Note: the PDK is modified. The flow below ran on ASAP7 with modified .lib files, in which the cells' delays, pin capacitances and power were randomly rescaled. The results are therefore not those of the original ASAP7. The other PDK files (.lef, .gds, wire RC) are unchanged.

`config.mk`:
```
export PLATFORM = asap7
export DESIGN_NAME = dec_scan_n
export DESIGN_NICKNAME = d
export VERILOG_FILES = /design/src/rtl/dec_scan_n.sv
export SDC_FILE = /design/constraint.sdc
export NUM_CORES = 1
export LEC_CHECK = 0
export BUFFER_PORTS_ARGS = -buffer_cell BUFx2_ASAP7_75t_R
export CORE_MARGIN = 1
export CORE_UTILIZATION = 45
export CORNER = TC
export DETAILED_ROUTE_END_ITERATION = 12
export PLACE_DENSITY = 0.67
export RECOVER_POWER = 50
export SLEW_MARGIN = 20
export SYNTH_ARGS = -nofsm -noshare
export SYNTH_HDL_FRONTEND = slang
export SYNTH_SLANG_ARGS = --single-unit
export TC_NLDM_LIB_FILES = /design/modified/asap7sc7p5t_AO_RVT_TT_nldm_211120.lib /design/modified/asap7sc7p5t_INVBUF_RVT_TT_nldm_220122.lib /design/modified/asap7sc7p5t_OA_RVT_TT_nldm_211120.lib /design/modified/asap7sc7p5t_SIMPLE_RVT_TT_nldm_211120.lib /design/modified/asap7sc7p5t_SEQ_RVT_TT_nldm_220123.lib
```
`constraint.sdc`:
```
# times in ps, capacitances in fF
create_clock -name clk -period 695 [get_ports clk]
set_clock_uncertainty 10 [all_clocks]
set_input_delay 139 -clock clk [delete_from_list [all_inputs] [get_ports clk]]
set_output_delay 139 -clock clk [all_outputs]
set_load 1 [all_outputs]
```
`src/rtl/dec_scan_n.sv`:
```
// dec_scan_n - registered one-hot decoder with a built-in scan sequencer.
//
// Drives LED banks / 7-segment digit enables. In direct mode the binary
// select is decoded into a registered one-hot word. In the scan modes the
// active bit walks up, down or back and forth, advancing once every
// dwell+1 clock cycles, so no external counter is needed.
//
// Parameters:
//   SEL_W      index width; output width is 1 << SEL_W
//   DWELL_W    width of the dwell value and the internal prescaler
//   ACTIVE_LOW 1 = out is inverted (active bit 0, all others 1)
//
// Ports:
//   clk    in   system clock, rising edge
//   rst    in   asynchronous active-high reset
//   en     in   1 = run; 0 = hold state, blank out, no pulses
//   mode   in   00 direct, 01 scan up, 10 scan down, 11 bounce
//   sel    in   direct-mode index; start index for load
//   load   in   scan modes: force index to sel (wins over an advance)
//   dwell  in   step period minus one, in clock cycles
//   out    out  registered one-hot of idx (polarity per ACTIVE_LOW)
//   idx    out  registered current index
//   step   out  one-cycle pulse on each scan advance
//   wrap   out  one-cycle pulse on wrap (up/down) or turnaround (bounce)
module dec_scan_n #(
  parameter int SEL_W      = 3,
  parameter int DWELL_W    = 24,
  parameter int ACTIVE_LOW = 0
) (
  input  logic                     clk,
  input  logic                     rst,
  input  logic                     en,
  input  logic [1:0]               mode,
  input  logic [SEL_W-1:0]         sel,
  input  logic                     load,
  input  logic [DWELL_W-1:0]       dwell,
  output logic [(1 << SEL_W)-1:0]  out,
  output logic [SEL_W-1:0]         idx,
  output logic                     step,
  output logic                     wrap
);

  localparam int OUT_W = 1 << SEL_W;

  localparam logic [1:0] MODE_DIRECT = 2'b00;
  localparam logic [1:0] MODE_UP     = 2'b01;
  localparam logic [1:0] MODE_DOWN   = 2'b10;
  localparam logic [1:0] MODE_BOUNCE = 2'b11;

  localparam logic DIR_UP   = 1'b1;
  localparam logic DIR_DOWN = 1'b0;

  localparam logic [SEL_W-1:0]   IDX_MAX  = '1;
  localparam logic [SEL_W-1:0]   IDX_ZERO = '0;
  localparam logic [SEL_W-1:0]   IDX_ONE  = {{(SEL_W-1){1'b0}}, 1'b1};
  localparam logic [DWELL_W-1:0] CNT_ONE  = {{(DWELL_W-1){1'b0}}, 1'b1};
  localparam logic [OUT_W-1:0]   ONEHOT0  = {{(OUT_W-1){1'b0}}, 1'b1};
  localparam logic [OUT_W-1:0]   INACTIVE = (ACTIVE_LOW != 0) ? '1 : '0;

  logic [DWELL_W-1:0] cnt, cnt_n;
  logic               dir, dir_n;
  logic [1:0]         mode_q;
  // mode_q holds no meaningful history straight after reset; without this
  // flag the first enabled cycle would look like a mode change and delay
  // the first advance by one cycle.
  logic               mode_vld;
  logic               mode_chg;

  logic [SEL_W-1:0]   idx_n;
  logic               step_n, wrap_n;
  logic [OUT_W-1:0]   out_n;

  logic [SEL_W-1:0]   adv_idx;
  logic               adv_wrap;
  logic               adv_dir;
  logic               eff_up;

  assign mode_chg = mode_vld && (mode != mode_q);

  // Bounce direction: endpoints force the only legal direction, so a load
  // or mode change that left dir=up at the top still turns around cleanly.
  always_comb begin
    eff_up = dir;
    if (idx == IDX_ZERO)     eff_up = DIR_UP;
    else if (idx == IDX_MAX) eff_up = DIR_DOWN;
  end

  // Next index / pulse / direction if an advance happens this cycle.
  always_comb begin
    adv_idx  = idx;
    adv_wrap = 1'b0;
    adv_dir  = dir;
    case (mode)
      MODE_UP: begin
        adv_idx  = idx + IDX_ONE;
        adv_wrap = (idx == IDX_MAX);
      end
      MODE_DOWN: begin
        adv_idx  = idx - IDX_ONE;
        adv_wrap = (idx == IDX_ZERO);
      end
      MODE_BOUNCE: begin
        adv_idx  = eff_up ? (idx + IDX_ONE) : (idx - IDX_ONE);
        adv_wrap = (adv_idx == IDX_MAX) || (adv_idx == IDX_ZERO);
        if (adv_idx == IDX_MAX)       adv_dir = DIR_DOWN;
        else if (adv_idx == IDX_ZERO) adv_dir = DIR_UP;
        else                          adv_dir = eff_up;
      end
      default: ;
    endcase
  end

  always_comb begin
    idx_n  = idx;
    cnt_n  = cnt;
    dir_n  = dir;
    step_n = 1'b0;
    wrap_n = 1'b0;
    if (en) begin
      if (mode == MODE_DIRECT) begin
        idx_n = sel;
        cnt_n = '0;
        dir_n = DIR_UP;
      end else if (load) begin
        idx_n = sel;
        cnt_n = '0;
        dir_n = (mode == MODE_BOUNCE && sel == IDX_MAX) ? DIR_DOWN : DIR_UP;
      end else if (mode_chg) begin
        cnt_n = '0;
        dir_n = DIR_UP;
      end else if (cnt >= dwell) begin
        // >= so that shrinking dwell mid-count advances at once.
        cnt_n  = '0;
        idx_n  = adv_idx;
        dir_n  = adv_dir;
        step_n = 1'b1;
        wrap_n = adv_wrap;
      end else begin
        cnt_n = cnt + CNT_ONE;
      end
    end
  end

  // out is decoded from the next index so idx and out change together.
  assign out_n = en ? ((ONEHOT0 << idx_n) ^ INACTIVE) : INACTIVE;

  always_ff @(posedge clk or posedge rst) begin
    if (rst) begin
      idx      <= '0;
      cnt      <= '0;
      dir      <= DIR_UP;
      mode_q   <= MODE_DIRECT;
      mode_vld <= 1'b0;
      step     <= 1'b0;
      wrap     <= 1'b0;
      out      <= INACTIVE;
    end else begin
      idx  <= idx_n;
      cnt  <= cnt_n;
      dir  <= dir_n;
      step <= step_n;
      wrap <= wrap_n;
      out  <= out_n;
      if (en) begin
        mode_q   <= mode;
        mode_vld <= 1'b1;
      end
    end
  end

endmodule

```
`asap7_excerpts/config.mk`:
```
# Some lines of asap7/config.mk
# A value set with ?= is a default, which the design's own settings replace.
export DONT_USE_CELLS          = *x1p*_ASAP7* *xp*_ASAP7*
export DONT_USE_CELLS          += SDF* ICG*
export IO_PLACER_H             ?= M4
export IO_PLACER_V             ?= M5
export PLACE_DENSITY ?= 0.60
export MIN_ROUTING_LAYER       ?= M2
export MIN_CLK_ROUTING_LAYER   ?= M4
export MAX_ROUTING_LAYER       ?= M7
```
`asap7_excerpts/tech.lef`:
```
# Some lines of asap7/lef/asap7_tech_1x_201209.lef
LAYER M1
  TYPE ROUTING ;
  DIRECTION VERTICAL ;
  PITCH 0.036 ;
  WIDTH 0.018 ;
END M1
LAYER M2
  TYPE ROUTING ;
  DIRECTION HORIZONTAL ;
  WIDTH 0.018 ;
  PITCH 0.045 0.036 ;
END M2
LAYER M3
  TYPE ROUTING ;
  DIRECTION VERTICAL ;
  PITCH 0.036 ;
  WIDTH 0.018 ;
END M3
LAYER M4
  TYPE ROUTING ;
  DIRECTION HORIZONTAL ;
  PITCH 0.048 ;
  WIDTH 0.024 ;
END M4
LAYER M5
  TYPE ROUTING ;
  DIRECTION VERTICAL ;
  PITCH 0.048 ;
  WIDTH 0.024 ;
END M5
LAYER M6
  TYPE ROUTING ;
  DIRECTION HORIZONTAL ;
  PITCH 0.064 ;
  WIDTH 0.032 ;
END M6
LAYER M7
  TYPE ROUTING ;
  DIRECTION VERTICAL ;
  PITCH 0.064 ;
  WIDTH 0.032 ;
  TYPE ROUTING ;
  DIRECTION VERTICAL ;
END M7
# Some lines of asap7/lef/asap7sc7p5t_28_R_1x_220121a.lef
SITE asap7sc7p5t
  CLASS CORE ;
  SIZE 0.054 BY 0.270 ;
END asap7sc7p5t
```
`asap7_excerpts/setRC.tcl`:
```
# Some lines of asap7/setRC.tcl
# Resistance in kohm and capacitance in fF, per um of wire. Final timing uses extracted values instead.
set_layer_rc -layer M2 -resistance 4.62311E-02 -capacitance 1.84542E-01
set_layer_rc -layer M3 -resistance 3.63251E-02 -capacitance 1.53955E-01
set_layer_rc -layer M4 -resistance 2.03083E-02 -capacitance 1.89434E-01
set_layer_rc -layer M5 -resistance 1.93005E-02 -capacitance 1.71593E-01
set_layer_rc -layer M6 -resistance 1.18619E-02 -capacitance 1.76146E-01
set_layer_rc -layer M7 -resistance 1.25311E-02 -capacitance 1.47030E-01
set_wire_rc -signal -resistance 3.23151E-02 -capacitance 1.73323E-01
set_wire_rc -clock -resistance 5.13971E-02 -capacitance 1.44549E-01
```
`asap7_excerpts/modified/cells.lib`:
```
/* modified .lib: these are not the original PDK's values */
/* Excerpt of the modified library that the flow read. Cells: for some kinds of gate, the type with
   the most total area after synthesis. Some cells of the worst setup path after synthesis are
   included. Some of that path's arcs have their delay table, with only the index points near the
   path's slews and loads. The other tables are samples, cut to their first index points. Units and
   nominal conditions, the same in each file, are given once. Everything else is left out. */
/* /design/modified/asap7sc7p5t_AO_RVT_TT_nldm_211120.lib (modified) */
library (asap7sc7p5t_AO_RVT_TT_nldm_211120) {
  delay_model : table_lookup;
  capacitive_load_unit (1,ff);
  leakage_power_unit : "1pW";
  time_unit : "1ps";
  voltage_unit : "1V";
  nom_voltage : 0.7;
  lu_table_template (delay_template_7x7_x1) {
    variable_1 : input_net_transition;
    variable_2 : total_output_net_capacitance;
  }
  cell (AOI21x1_ASAP7_75t_R) {
    area : 0.11664;
    leakage_power () {
      value : 91.4105;
    }
    pin (Y) {
      direction : output;
      function : "(!A1 * !B) + (!A2 * !B)";
      timing () {
        related_pin : "A2";
        timing_sense : negative_unate;
        timing_type : combinational;
        cell_rise (delay_template_7x7_x1) {
          index_1 ("10, 20");
          index_2 ("0.36, 0.72");
          values ( \
            "15.3075, 17.437", \
            "18.7036, 21.1745" \
          );
        }
      }
    }
    pin (A1) {
      direction : input;
      capacitance : 1.71328;
    }
    pin (A2) {
      direction : input;
      capacitance : 1.48347;
    }
    pin (B) {
      direction : input;
      capacitance : 1.74693;
    }
  }
}
/* /design/modified/asap7sc7p5t_INVBUF_RVT_TT_nldm_220122.lib (modified) */
library (asap7sc7p5t_INVBUF_RVT_TT_nldm_211120) {
  lu_table_template (delay_template_7x7_x1) {
    variable_1 : input_net_transition;
    variable_2 : total_output_net_capacitance;
  }
  cell (BUFx2_ASAP7_75t_R) {
    area : 0.0729;
    leakage_power () {
      value : 137.79;
    }
    pin (Y) {
      direction : output;
      function : "A";
    }
    pin (A) {
      direction : input;
      capacitance : 0.609078;
    }
  }
  cell (BUFx3_ASAP7_75t_R) {
    area : 0.08748;
    pin (Y) {
      direction : output;
      function : "A";
      timing () {
        related_pin : "A";
        timing_sense : positive_unate;
        timing_type : combinational;
        cell_fall (delay_template_7x7_x1) {
          index_1 ("20, 40");
          index_2 ("2.88, 5.76, 11.52");
          values ( \
            "23.7517, 27.4133, 33.7866", \
            "29.9464, 33.7295, 40.293" \
          );
        }
      }
    }
    pin (A) {
      direction : input;
      capacitance : 0.717733;
    }
  }
  cell (INVx1_ASAP7_75t_R) {
    area : 0.04374;
    leakage_power () {
      value : 70.5991;
    }
    pin (Y) {
      direction : output;
      function : "!A";
      timing () {
        related_pin : "A";
        timing_sense : negative_unate;
        timing_type : combinational;
        cell_fall (delay_template_7x7_x1) {
          index_1 ("5, 10");
          index_2 ("1.44, 2.88, 5.76");
          values ( \
            "7.05282, 10.9856, 18.8359", \
            "8.53406, 12.4629, 20.2853" \
          );
        }
      }
    }
    pin (A) {
      direction : input;
      capacitance : 0.663323;
    }
  }
}
/* /design/modified/asap7sc7p5t_OA_RVT_TT_nldm_211120.lib (modified) */
library (asap7sc7p5t_OA_RVT_TT_nldm_211120) {
  lu_table_template (delay_template_7x7_x1) {
    variable_1 : input_net_transition;
    variable_2 : total_output_net_capacitance;
  }
  cell (OAI21x1_ASAP7_75t_R) {
    area : 0.11664;
    leakage_power () {
      value : 113.469;
    }
    pin (Y) {
      direction : output;
      function : "(!A1 * !A2) + (!B)";
      timing () {
        related_pin : "A1";
        timing_sense : negative_unate;
        timing_type : combinational;
        cell_rise (delay_template_7x7_x1) {
          index_1 ("5, 10, 20");
          index_2 ("0.72, 1.44, 2.88");
          values ( \
            "11.6747, 14.895, 21.286", \
            "13.3889, 16.6415, 23.0729", \
            "16.9446, 20.366, 26.8198" \
          );
        }
      }
    }
    pin (A1) {
      direction : input;
      capacitance : 1.49062;
    }
    pin (A2) {
      direction : input;
      capacitance : 1.27635;
    }
    pin (B) {
      direction : input;
      capacitance : 1.67592;
    }
  }
}
/* /design/modified/asap7sc7p5t_SIMPLE_RVT_TT_nldm_211120.lib (modified) */
library (asap7sc7p5t_SIMPLE_RVT_TT_nldm_211120) {
  lu_table_template (delay_template_7x7_x1) {
    variable_1 : input_net_transition;
    variable_2 : total_output_net_capacitance;
  }
  power_lut_template (power_template_7x7_x1) {
    variable_1 : input_transition_time;
    variable_2 : total_output_net_capacitance;
  }
  cell (AND2x2_ASAP7_75t_R) {
    area : 0.08748;
    leakage_power () {
      value : 134.807;
    }
    pin (Y) {
      direction : output;
      function : "(A * B)";
      timing () {
        related_pin : "A";
        timing_sense : positive_unate;
        timing_type : combinational;
        cell_rise (delay_template_7x7_x1) {
          index_1 ("5, 10, 20");
          index_2 ("1.44, 2.88, 5.76");
          values ( \
            "19.4254, 23.0074, 29.2308", \
            "20.6363, 24.2075, 30.4549", \
            "22.944, 26.5091, 32.7406" \
          );
        }
      }
      internal_power () {
        related_pin : "B";
        rise_power (power_template_7x7_x1) {
          index_1 ("5, 10");
          index_2 ("1.44, 2.88");
          values ( \
            "0.189105, 0.197666", \
            "0.185452, 0.193919" \
          );
        }
      }
    }
    pin (A) {
      direction : input;
      capacitance : 0.483326;
    }
    pin (B) {
      direction : input;
      capacitance : 0.526322;
    }
  }
  cell (MAJx2_ASAP7_75t_R) {
    area : 0.13122;
    leakage_power () {
      value : 145.514;
    }
    pin (Y) {
      direction : output;
      function : "(A * B) + (A * C) + (B * C)";
      timing () {
        related_pin : "A";
        timing_sense : positive_unate;
        timing_type : combinational;
        cell_rise (delay_template_7x7_x1) {
          index_1 ("5, 10, 20");
          index_2 ("1.44, 2.88, 5.76");
          values ( \
            "21.3704, 25.1625, 31.6012", \
            "22.8251, 26.6096, 33.048", \
            "26.015, 29.7847, 36.2224" \
          );
        }
      }
    }
    pin (A) {
      direction : input;
      capacitance : 0.776903;
    }
    pin (B) {
      direction : input;
      capacitance : 1.46602;
    }
    pin (C) {
      direction : input;
      capacitance : 1.24671;
    }
  }
  cell (NAND2x1_ASAP7_75t_R) {
    area : 0.08748;
    leakage_power () {
      value : 71.1637;
    }
    pin (Y) {
      direction : output;
      function : "(!A) + (!B)";
      timing () {
        related_pin : "A";
        timing_sense : negative_unate;
        timing_type : combinational;
        cell_rise (delay_template_7x7_x1) {
          index_1 ("5, 10");
          index_2 ("0.72, 1.44, 2.88");
          values ( \
            "10.0658, 12.9411, 18.5491", \
            "11.7297, 14.6994, 20.2887" \
          );
        }
      }
    }
    pin (A) {
      direction : input;
      capacitance : 1.43577;
    }
    pin (B) {
      direction : input;
      capacitance : 1.43598;
    }
  }
  cell (NOR2x1_ASAP7_75t_R) {
    area : 0.08748;
    leakage_power () {
      value : 114.888;
    }
    pin (Y) {
      direction : output;
      function : "(!A * !B)";
      timing () {
        related_pin : "A";
        timing_sense : negative_unate;
        timing_type : combinational;
        cell_rise (delay_template_7x7_x1) {
          index_1 ("5, 10, 20");
          index_2 ("0.72, 1.44");
          values ( \
            "11.1104, 14.469", \
            "12.9104, 16.2955", \
            "15.7682, 19.535" \
          );
        }
      }
    }
    pin (A) {
      direction : input;
      capacitance : 1.54209;
    }
    pin (B) {
      direction : input;
      capacitance : 1.56646;
    }
  }
  cell (OR2x2_ASAP7_75t_R) {
    area : 0.08748;
    pin (Y) {
      direction : output;
      function : "(A) + (B)";
      timing () {
        related_pin : "B";
        timing_sense : positive_unate;
        timing_type : combinational;
        cell_fall (delay_template_7x7_x1) {
          index_1 ("20, 40");
          index_2 ("1.44, 2.88, 5.76");
          values ( \
            "34.1521, 38.4326, 45.5566", \
            "41.5826, 45.9274, 53.0876" \
          );
        }
      }
    }
    pin (A) {
      direction : input;
      capacitance : 0.506717;
    }
    pin (B) {
      direction : input;
      capacitance : 0.520764;
    }
  }
  cell (OR3x1_ASAP7_75t_R) {
    area : 0.08748;
    leakage_power () {
      value : 98.7865;
    }
    pin (Y) {
      direction : output;
      function : "(A) + (B) + (C)";
    }
    pin (A) {
      direction : input;
      capacitance : 0.591509;
    }
    pin (B) {
      direction : input;
      capacitance : 0.553062;
    }
    pin (C) {
      direction : input;
      capacitance : 0.553348;
    }
  }
  cell (OR5x1_ASAP7_75t_R) {
    area : 0.11664;
    pin (Y) {
      direction : output;
      function : "(A) + (B) + (C) + (D) + (E)";
      timing () {
        related_pin : "A";
        timing_sense : positive_unate;
        timing_type : combinational;
        cell_fall (delay_template_7x7_x1) {
          index_1 ("10, 20, 40");
          index_2 ("2.88, 5.76");
          values ( \
            "61.752, 76.5915", \
            "64.3365, 79.1739", \
            "70.8419, 85.8924" \
          );
        }
      }
      timing () {
        related_pin : "D";
        timing_sense : positive_unate;
        timing_type : combinational;
        cell_fall (delay_template_7x7_x1) {
          index_1 ("10, 20, 40, 80, 160");
          index_2 ("0.72, 1.44, 2.88, 5.76, 11.52");
          values ( \
            "57.2824, 62.962, 72.0294, 86.8742, 112.56", \
            "59.8085, 65.4657, 74.5644, 89.3869, 115.072", \
            "64.2451, 69.9189, 78.9907, 93.8151, 119.516", \
            "71.0681, 76.889, 86.1713, 101.161, 126.93", \
            "80.8055, 86.8634, 96.4546, 111.835, 138.084" \
          );
        }
      }
      timing () {
        related_pin : "E";
        timing_sense : positive_unate;
        timing_type : combinational;
        cell_fall (delay_template_7x7_x1) {
          index_1 ("40, 80, 160");
          index_2 ("2.88, 5.76");
          values ( \
            "79.3185, 94.1407", \
            "85.6094, 100.568", \
            "93.9304, 109.236" \
          );
        }
      }
    }
    pin (A) {
      direction : input;
      capacitance : 0.516661;
    }
    pin (B) {
      direction : input;
      capacitance : 0.469667;
    }
    pin (C) {
      direction : input;
      capacitance : 0.468006;
    }
    pin (D) {
      direction : input;
      capacitance : 0.468636;
    }
    pin (E) {
      direction : input;
      capacitance : 0.505944;
    }
  }
  cell (TIEHIx1_ASAP7_75t_R) {
    area : 0.04374;
    leakage_power () {
      value : 0.701466;
    }
    pin (H) {
      direction : output;
      function : "1";
    }
  }
  cell (XNOR2x2_ASAP7_75t_R) {
    area : 0.16038;
    leakage_power () {
      value : 359.536;
    }
    pin (Y) {
      direction : output;
      function : "(A * B) + (!A * !B)";
      timing () {
        related_pin : "A";
        timing_sense : positive_unate;
        timing_type : combinational;
        when : "B";
        cell_rise (delay_template_7x7_x1) {
          index_1 ("5, 10");
          index_2 ("1.44, 2.88, 5.76");
          values ( \
            "22.3441, 26.115, 32.5908", \
            "23.5222, 27.2926, 33.7697" \
          );
        }
      }
      internal_power () {
        related_pin : "B";
        when : "!A";
        rise_power (power_template_7x7_x1) {
          index_1 ("5, 10, 20");
          index_2 ("1.44, 2.88, 5.76");
          values ( \
            "0.661083, 0.671664, 0.682062", \
            "0.655738, 0.665881, 0.675898", \
            "0.647868, 0.65801, 0.668597" \
          );
        }
      }
    }
    pin (A) {
      direction : input;
      capacitance : 1.07965;
    }
    pin (B) {
      direction : input;
      capacitance : 1.04379;
    }
  }
}
/* /design/modified/asap7sc7p5t_SEQ_RVT_TT_nldm_220123.lib (modified) */
library (asap7sc7p5t_SEQ_RVT_TT_nldm_220123) {
  lu_table_template (delay_template_7x7) {
    variable_1 : input_net_transition;
    variable_2 : total_output_net_capacitance;
  }
  power_lut_template (passive_power_template_7x1) {
    variable_1 : input_transition_time;
  }
  cell (DFFASRHQNx1_ASAP7_75t_R) {
    area : 0.37908;
    leakage_power () {
      value : 328.953;
    }
    pin (QN) {
      direction : output;
      function : "IQN";
      timing () {
        related_pin : "CLK";
        timing_sense : non_unate;
        timing_type : rising_edge;
        cell_rise (delay_template_7x7) {
          index_1 ("5, 10, 20");
          index_2 ("0.72, 1.44");
          values ( \
            "42.0545, 46.3075", \
            "43.4688, 47.7204", \
            "46.2202, 50.486" \
          );
        }
      }
    }
    pin (CLK) {
      direction : input;
      capacitance : 0.509189;
      internal_power () {
        when : "(!D * !RESETN * !SETN * !QN)";
        rise_power (passive_power_template_7x1) {
          index_1 ("5, 10, 20");
          values ( \
            "0.333767, 0.330135, 0.324035" \
          );
        }
      }
    }
    pin (D) {
      direction : input;
      capacitance : 0.617847;
    }
    pin (RESETN) {
      direction : input;
      capacitance : 0.813769;
    }
    pin (SETN) {
      direction : input;
      capacitance : 1.1874;
    }
    ff (IQN,IQNN) {
      clear : "!SETN";
      clocked_on : "CLK";
      next_state : "!D";
      preset : "!RESETN";
    }
  }
}
```
# results with the modified .lib
== Use of the excerpt's cells after synthesis ==
{| class="wikitable"
|+ Instances and area
! library cell !! number !! area (sq um)
|-
| DFFASRHQNx1 || 41 || 15.542
|-
| AND2x2 || 23 || 2.012
|-
| XNOR2x2 || 11 || 1.764
|-
| NAND2x1 || 18 || 1.575
|-
| OR3x1 || 15 || 1.312
|-
| OR2x2 || 14 || 1.225
|-
| OAI21x1 || 10 || 1.166
|-
| INVx1 || 26 || 1.137
|-
| BUFx2 || 15 || 1.094
|-
| AOI21x1 || 9 || 1.050
|-
| OR5x1 || 6 || 0.700
|-
| NOR2x1 || 7 || 0.612
|-
| MAJx2 || 4 || 0.525
|-
| BUFx3 || 1 || 0.087
|-
| TIEHIx1 || 1 || 0.044
|-
| types not in the excerpt (21) || 93 || 11.547
|-
| all cells || 294 || 41.393
|}

== Slew, load and delay along the worst setup path after synthesis ==
No wires, ideal clock.

* Kind: input to register
* Input arrival: 139.0 ps

{| class="wikitable"
|+ Arc by arc
! library cell !! pins !! edges !! input slew (ps) !! fanout !! load capacitance (fF) !! cell delay (ps)
|-
| INVx1 || A -> Y || rise -> fall || 0.0 || 7 || 4.50 || 14.0
|-
| OR5x1 || A -> Y || fall -> fall || 26.6 || 5 || 3.91 || 71.8
|-
| OR5x1 || D -> Y || fall -> fall || 47.9 || 1 || 0.72 || 65.6
|-
| BUFx3 || A -> Y || fall -> fall || 20.5 || 6 || 5.02 || 26.6
|-
| OR5x1 || D -> Y || fall -> fall || 15.7 || 5 || 3.95 || 79.0
|-
| OR5x1 || E -> Y || fall -> fall || 48.2 || 4 || 3.44 || 83.5
|-
| OR3x1 || C -> Y || fall -> fall || 44.2 || 3 || 2.50 || 54.3
|-
| OR2x2 || B -> Y || fall -> fall || 30.3 || 2 || 2.02 || 39.7
|-
| AOI21x1 || A2 -> Y || fall -> rise || 17.0 || 1 || 0.62 || 19.4
|}

* Arrival time: 592.8 ps
* Data required time: 662.8 ps
* Setup slack: 70.0 ps

# results with the modified .lib
==> Flow_metrics.wiki <==
{| class="wikitable"
! Metric !! Value
|-
| Routed vias || 2918
|-
| CP max stage cell || OR5x1
|-
| Number of cells on the worst reg-to-reg path || 8
|-
| Transition at the pin with the smallest max-transition slack || 145.6 ps
|-
| FF+latch area || 15.54 um^2
|-
| Portion of the post-synthesis area used by sequential elements || 0.3755
|-
| Total number of clock tree sinks || 41
|-
| Share of the cycle needed by the critical path after routing || 0.8601
|-
| Post-CTS clock slew at the launch and capture registers of the worst setup and hold paths || 46 ps
|-
| Number of slew-limit violations in the final report || 0
|-
| Detailed-routed wire length on M3 || 366 um
|-
| Fin Setup TNS || 0 ps
|-
| Detailed-routing wirelength on M2 || 283 um
|-
| M4 Routed Length || 56 um
|-
| RSZ-0062 raised after global routing || false
|-
| Total of warnings raised by yosys || 1
|-
| Final cell count without fillers || 445
|-
| 1st-pass router iterations || 4
|-
| Core region area || 90.32 um^2
|-
| # H-tree levels || 2
|-
| Area of the die || 134.3 um^2
|-
| Avg Cell Area, Syn || 0.1408 um^2
|-
| Logic depth of the worst setup path including buffers || 8
|-
| Maximum number of pins on one net before global-route repair || 24
|-
| Wire length of the first global-routing pass || 1210 um
|-
| Flop and latch count out of synthesis || 41
|-
| Delay of the slowest critical-path stage || 92 ps
|-
| Critical path cell sequence || OR2x2 > OR5x1 > OR5x1 > OR5x1 > OR5x1 > OR3x1 > OR2x2 > AOI21x1
|-
| Antenna-violating nets left || 0
|-
| Estimated wirelength of the detail-placed design || 579.4 um
|-
| Layout overhead on the synthesized area || 16.66%
|-
| # resized after CTS || 0
|-
| CTS Root Cell || BUFx2
|-
| Worst vdd ir || 1.118 mV
|-
| DRC viols || 0
|-
| Area taken by multi-input logic gates || 23.49 um^2
|-
| Average routed wire per standard cell || 1.652 um
|-
| Data arrival time at the worst-slack endpoint || 628 ps
|-
| Number of hold-slack violations in the final timing report || 0
|-
| Final Net Count || 407
|-
| Post-synthesis instance area || 41.39 um^2
|-
| Maximum clock frequency || 1.673 GHz
|-
| TritonCTS clock tree || done
|-
| Share of final-layout standard cells stronger than drive strength 1 || 0.3680
|-
| Outcome || finished clean
|-
| Ant. Diodes || 0
|-
| Hold path cells || 1
|-
| Number of failing setup endpoints in the final timing report || 0
|-
| Total of buffers placed on input and output ports || 45
|-
| Number of hold-repair buffers added at the cts stage || 0
|-
| Count of routing violations after the opening detailed-route iteration || 91
|-
| Buffers plus inverters on the worst setup path || 0
|-
| Number of standard cells after synthesis || 294
|-
| Async set-or-reset flop fraction in the synthesized netlist || 1.000
|-
| I/O Pins || 46
|-
| Clock latency on the worst-skew pair || 58 ps
|-
| Placement row count || 35
|-
| Period minus WS final || 597.8 ps
|-
| Total Power || 0.1373 mW
|-
| Count of max-cap constraint violations || 0
|-
| Top_reg_cell synth || DFFASRHQNx1
|-
| Normalized max-slew margin || 0.5450
|-
| Power density over cell area || 2843 mW/mm^2
|-
| Floorplan die height || 11.59 um
|-
| WP data required || 726 ps
|-
| Placed cell count || 437
|-
| WHS || 36.83 ps
|-
| Starting utilization of the core area || 0.4583
|-
| Worst-case clock buffer depth || 2
|-
| Total Routing Usage GR || 0.06731
|-
| Classification of the worst setup path || reg2reg
|-
| Kind of capture point of the worst setup path || register
|-
| Top cell by count, worst path || OR5x1
|-
| Kind of start point of the critical path || register
|-
| Average via count per standard cell || 6.557
|-
| Fillers || 496
|-
| Leakage power figure || 33.49 nW
|-
| Number of global-route vias before repair || 2706
|-
| Class of the tightest hold or removal check || reg2reg
|-
| Total gr overflow || 0
|-
| Final estimated routing congestion in global placement || 0.5462
|-
| Worst path top cell family by delay || simple AND/OR/NAND/NOR gates
|-
| Number of buffers created by CTS || 5
|-
| CP max FO || 6
|-
| Chip width || 11.59 um
|-
| Total Wirelength || 735 um
|-
| Postcts setup bufs || 0
|-
| Count of different cell masters after synthesis || 36
|}
[worst register-to-register path: cells and delay by family (launching register included)]
kind,cells,stage delay (ps)
simple gates,7,476
flops,1,74
compound gates,1,20
[power by group]
part / leakage (nW) / switching [mW] / internal (mW)
Sequential: 6.96 / 0.00475 / 0.0563
Combinational: 25.6 / 0.0223 / 0.0164
Clock: 0.909 / 0.0287 / 0.00880
Total: 33.5 / 0.0558 / 0.0815
[logic make-up after synthesis]
group | share of synthesized area
AND/OR/NAND/NOR | 0.2684
AO/OA/AOI/OAI | 0.2166
buffers and inverters | 0.05601
flip-flops | 0.3755
XOR/XNOR | 0.06974
adder cells (fa/ha/maj) | 0.01268
other | 0.001057
[cell usage after synthesis, types with 4 or more instances]
library cell  instances  area share
AND3x1               23       0.049
AND2x2               23       0.049
AND4x1                5       0.012
XOR2x2                7       0.027
MAJx2                 4       0.013
OA22x2                5       0.018
XNOR2x2              11       0.043
AO221x1               5       0.018
OR4x1                 7       0.017
OR3x1                15       0.032
BUFx2                15       0.026
DFFASRHQNx1          41        0.38
OR2x2                14       0.030
OAI21x1              10       0.028
NOR2x1                7       0.015
OA21x2                8       0.020
OR5x1                 6       0.017
AO21x1               10       0.021
INVx1                26       0.027
AOI21x1               9       0.025
NAND2x1              18       0.038
[routing by layer]
layer | share of wire | vias to the layer above | global-route usage
M1 | - | 1153 | -
M2 | 0.39 | 1601 | 0.1495
M3 | 0.50 | 135 | 0.1374
M4 | 0.076 | 29 | 0.01962
M5 | 0.038 | 0 | 0.02186
M6 | 0 | 0 | 0
M7 | 0 | - | 0
[final cells by class]
type | count | share of cell area
well taps | 70 | 0.04227
multi-input cells | 210 | 0.4864
clock buffers | 5 | 0.007548
flip-flops and latches | 41 | 0.3219
repair buffers | 49 | 0.07458
clock inverters | 3 | 0.006643
inverters | 26 | 0.02355
tie cells | 41 | 0.03714
[sequential cells by signal (all words and copies together) (netlist names)]
signal,flops
cnt,24
dir,1
idx,3
mode_q,2
mode_vld,1
out,8
step,1
wrap,1
[metrics by stage]
step	utilization	area (um^2)	worst slack [ps]
3_5_place_dp	0.5274	47.63	43.17
3_3_place_gp	0.5274	47.63	49.06
6_report	0.5346	48.29	97.21
4_1_cts	0.5349	48.32	98.42
2_1_floorplan	-	43.14	69.99
5_1_grt	0.5346	48.29	86.19
[path summary, 6_finish.rpt]
kind | start | endpoint | slack, ps
max | cnt[1] | cnt[23] | 97
min | mode_vld | mode_vld | 37
max reg2reg | cnt[1] | cnt[23] | 97
min reg2reg | mode_vld | mode_vld | 37
max in group asynchronous | rst | cnt[7] | 452
min in group asynchronous | rst | cnt[20] | 103
[cell usage in the layout, fill, tap and decap left out, types with 11 or more instances in the layout]
cell type	n
OR2x2	14
TIEHIx1	41
XNOR2x2	11
AND2x2	23
NAND2x1	18
OR3x1	15
BUFx2	52
DFFASRHQNx1	41
AND3x1	23
INVx1	26
(Power assumes the default switching activity.)
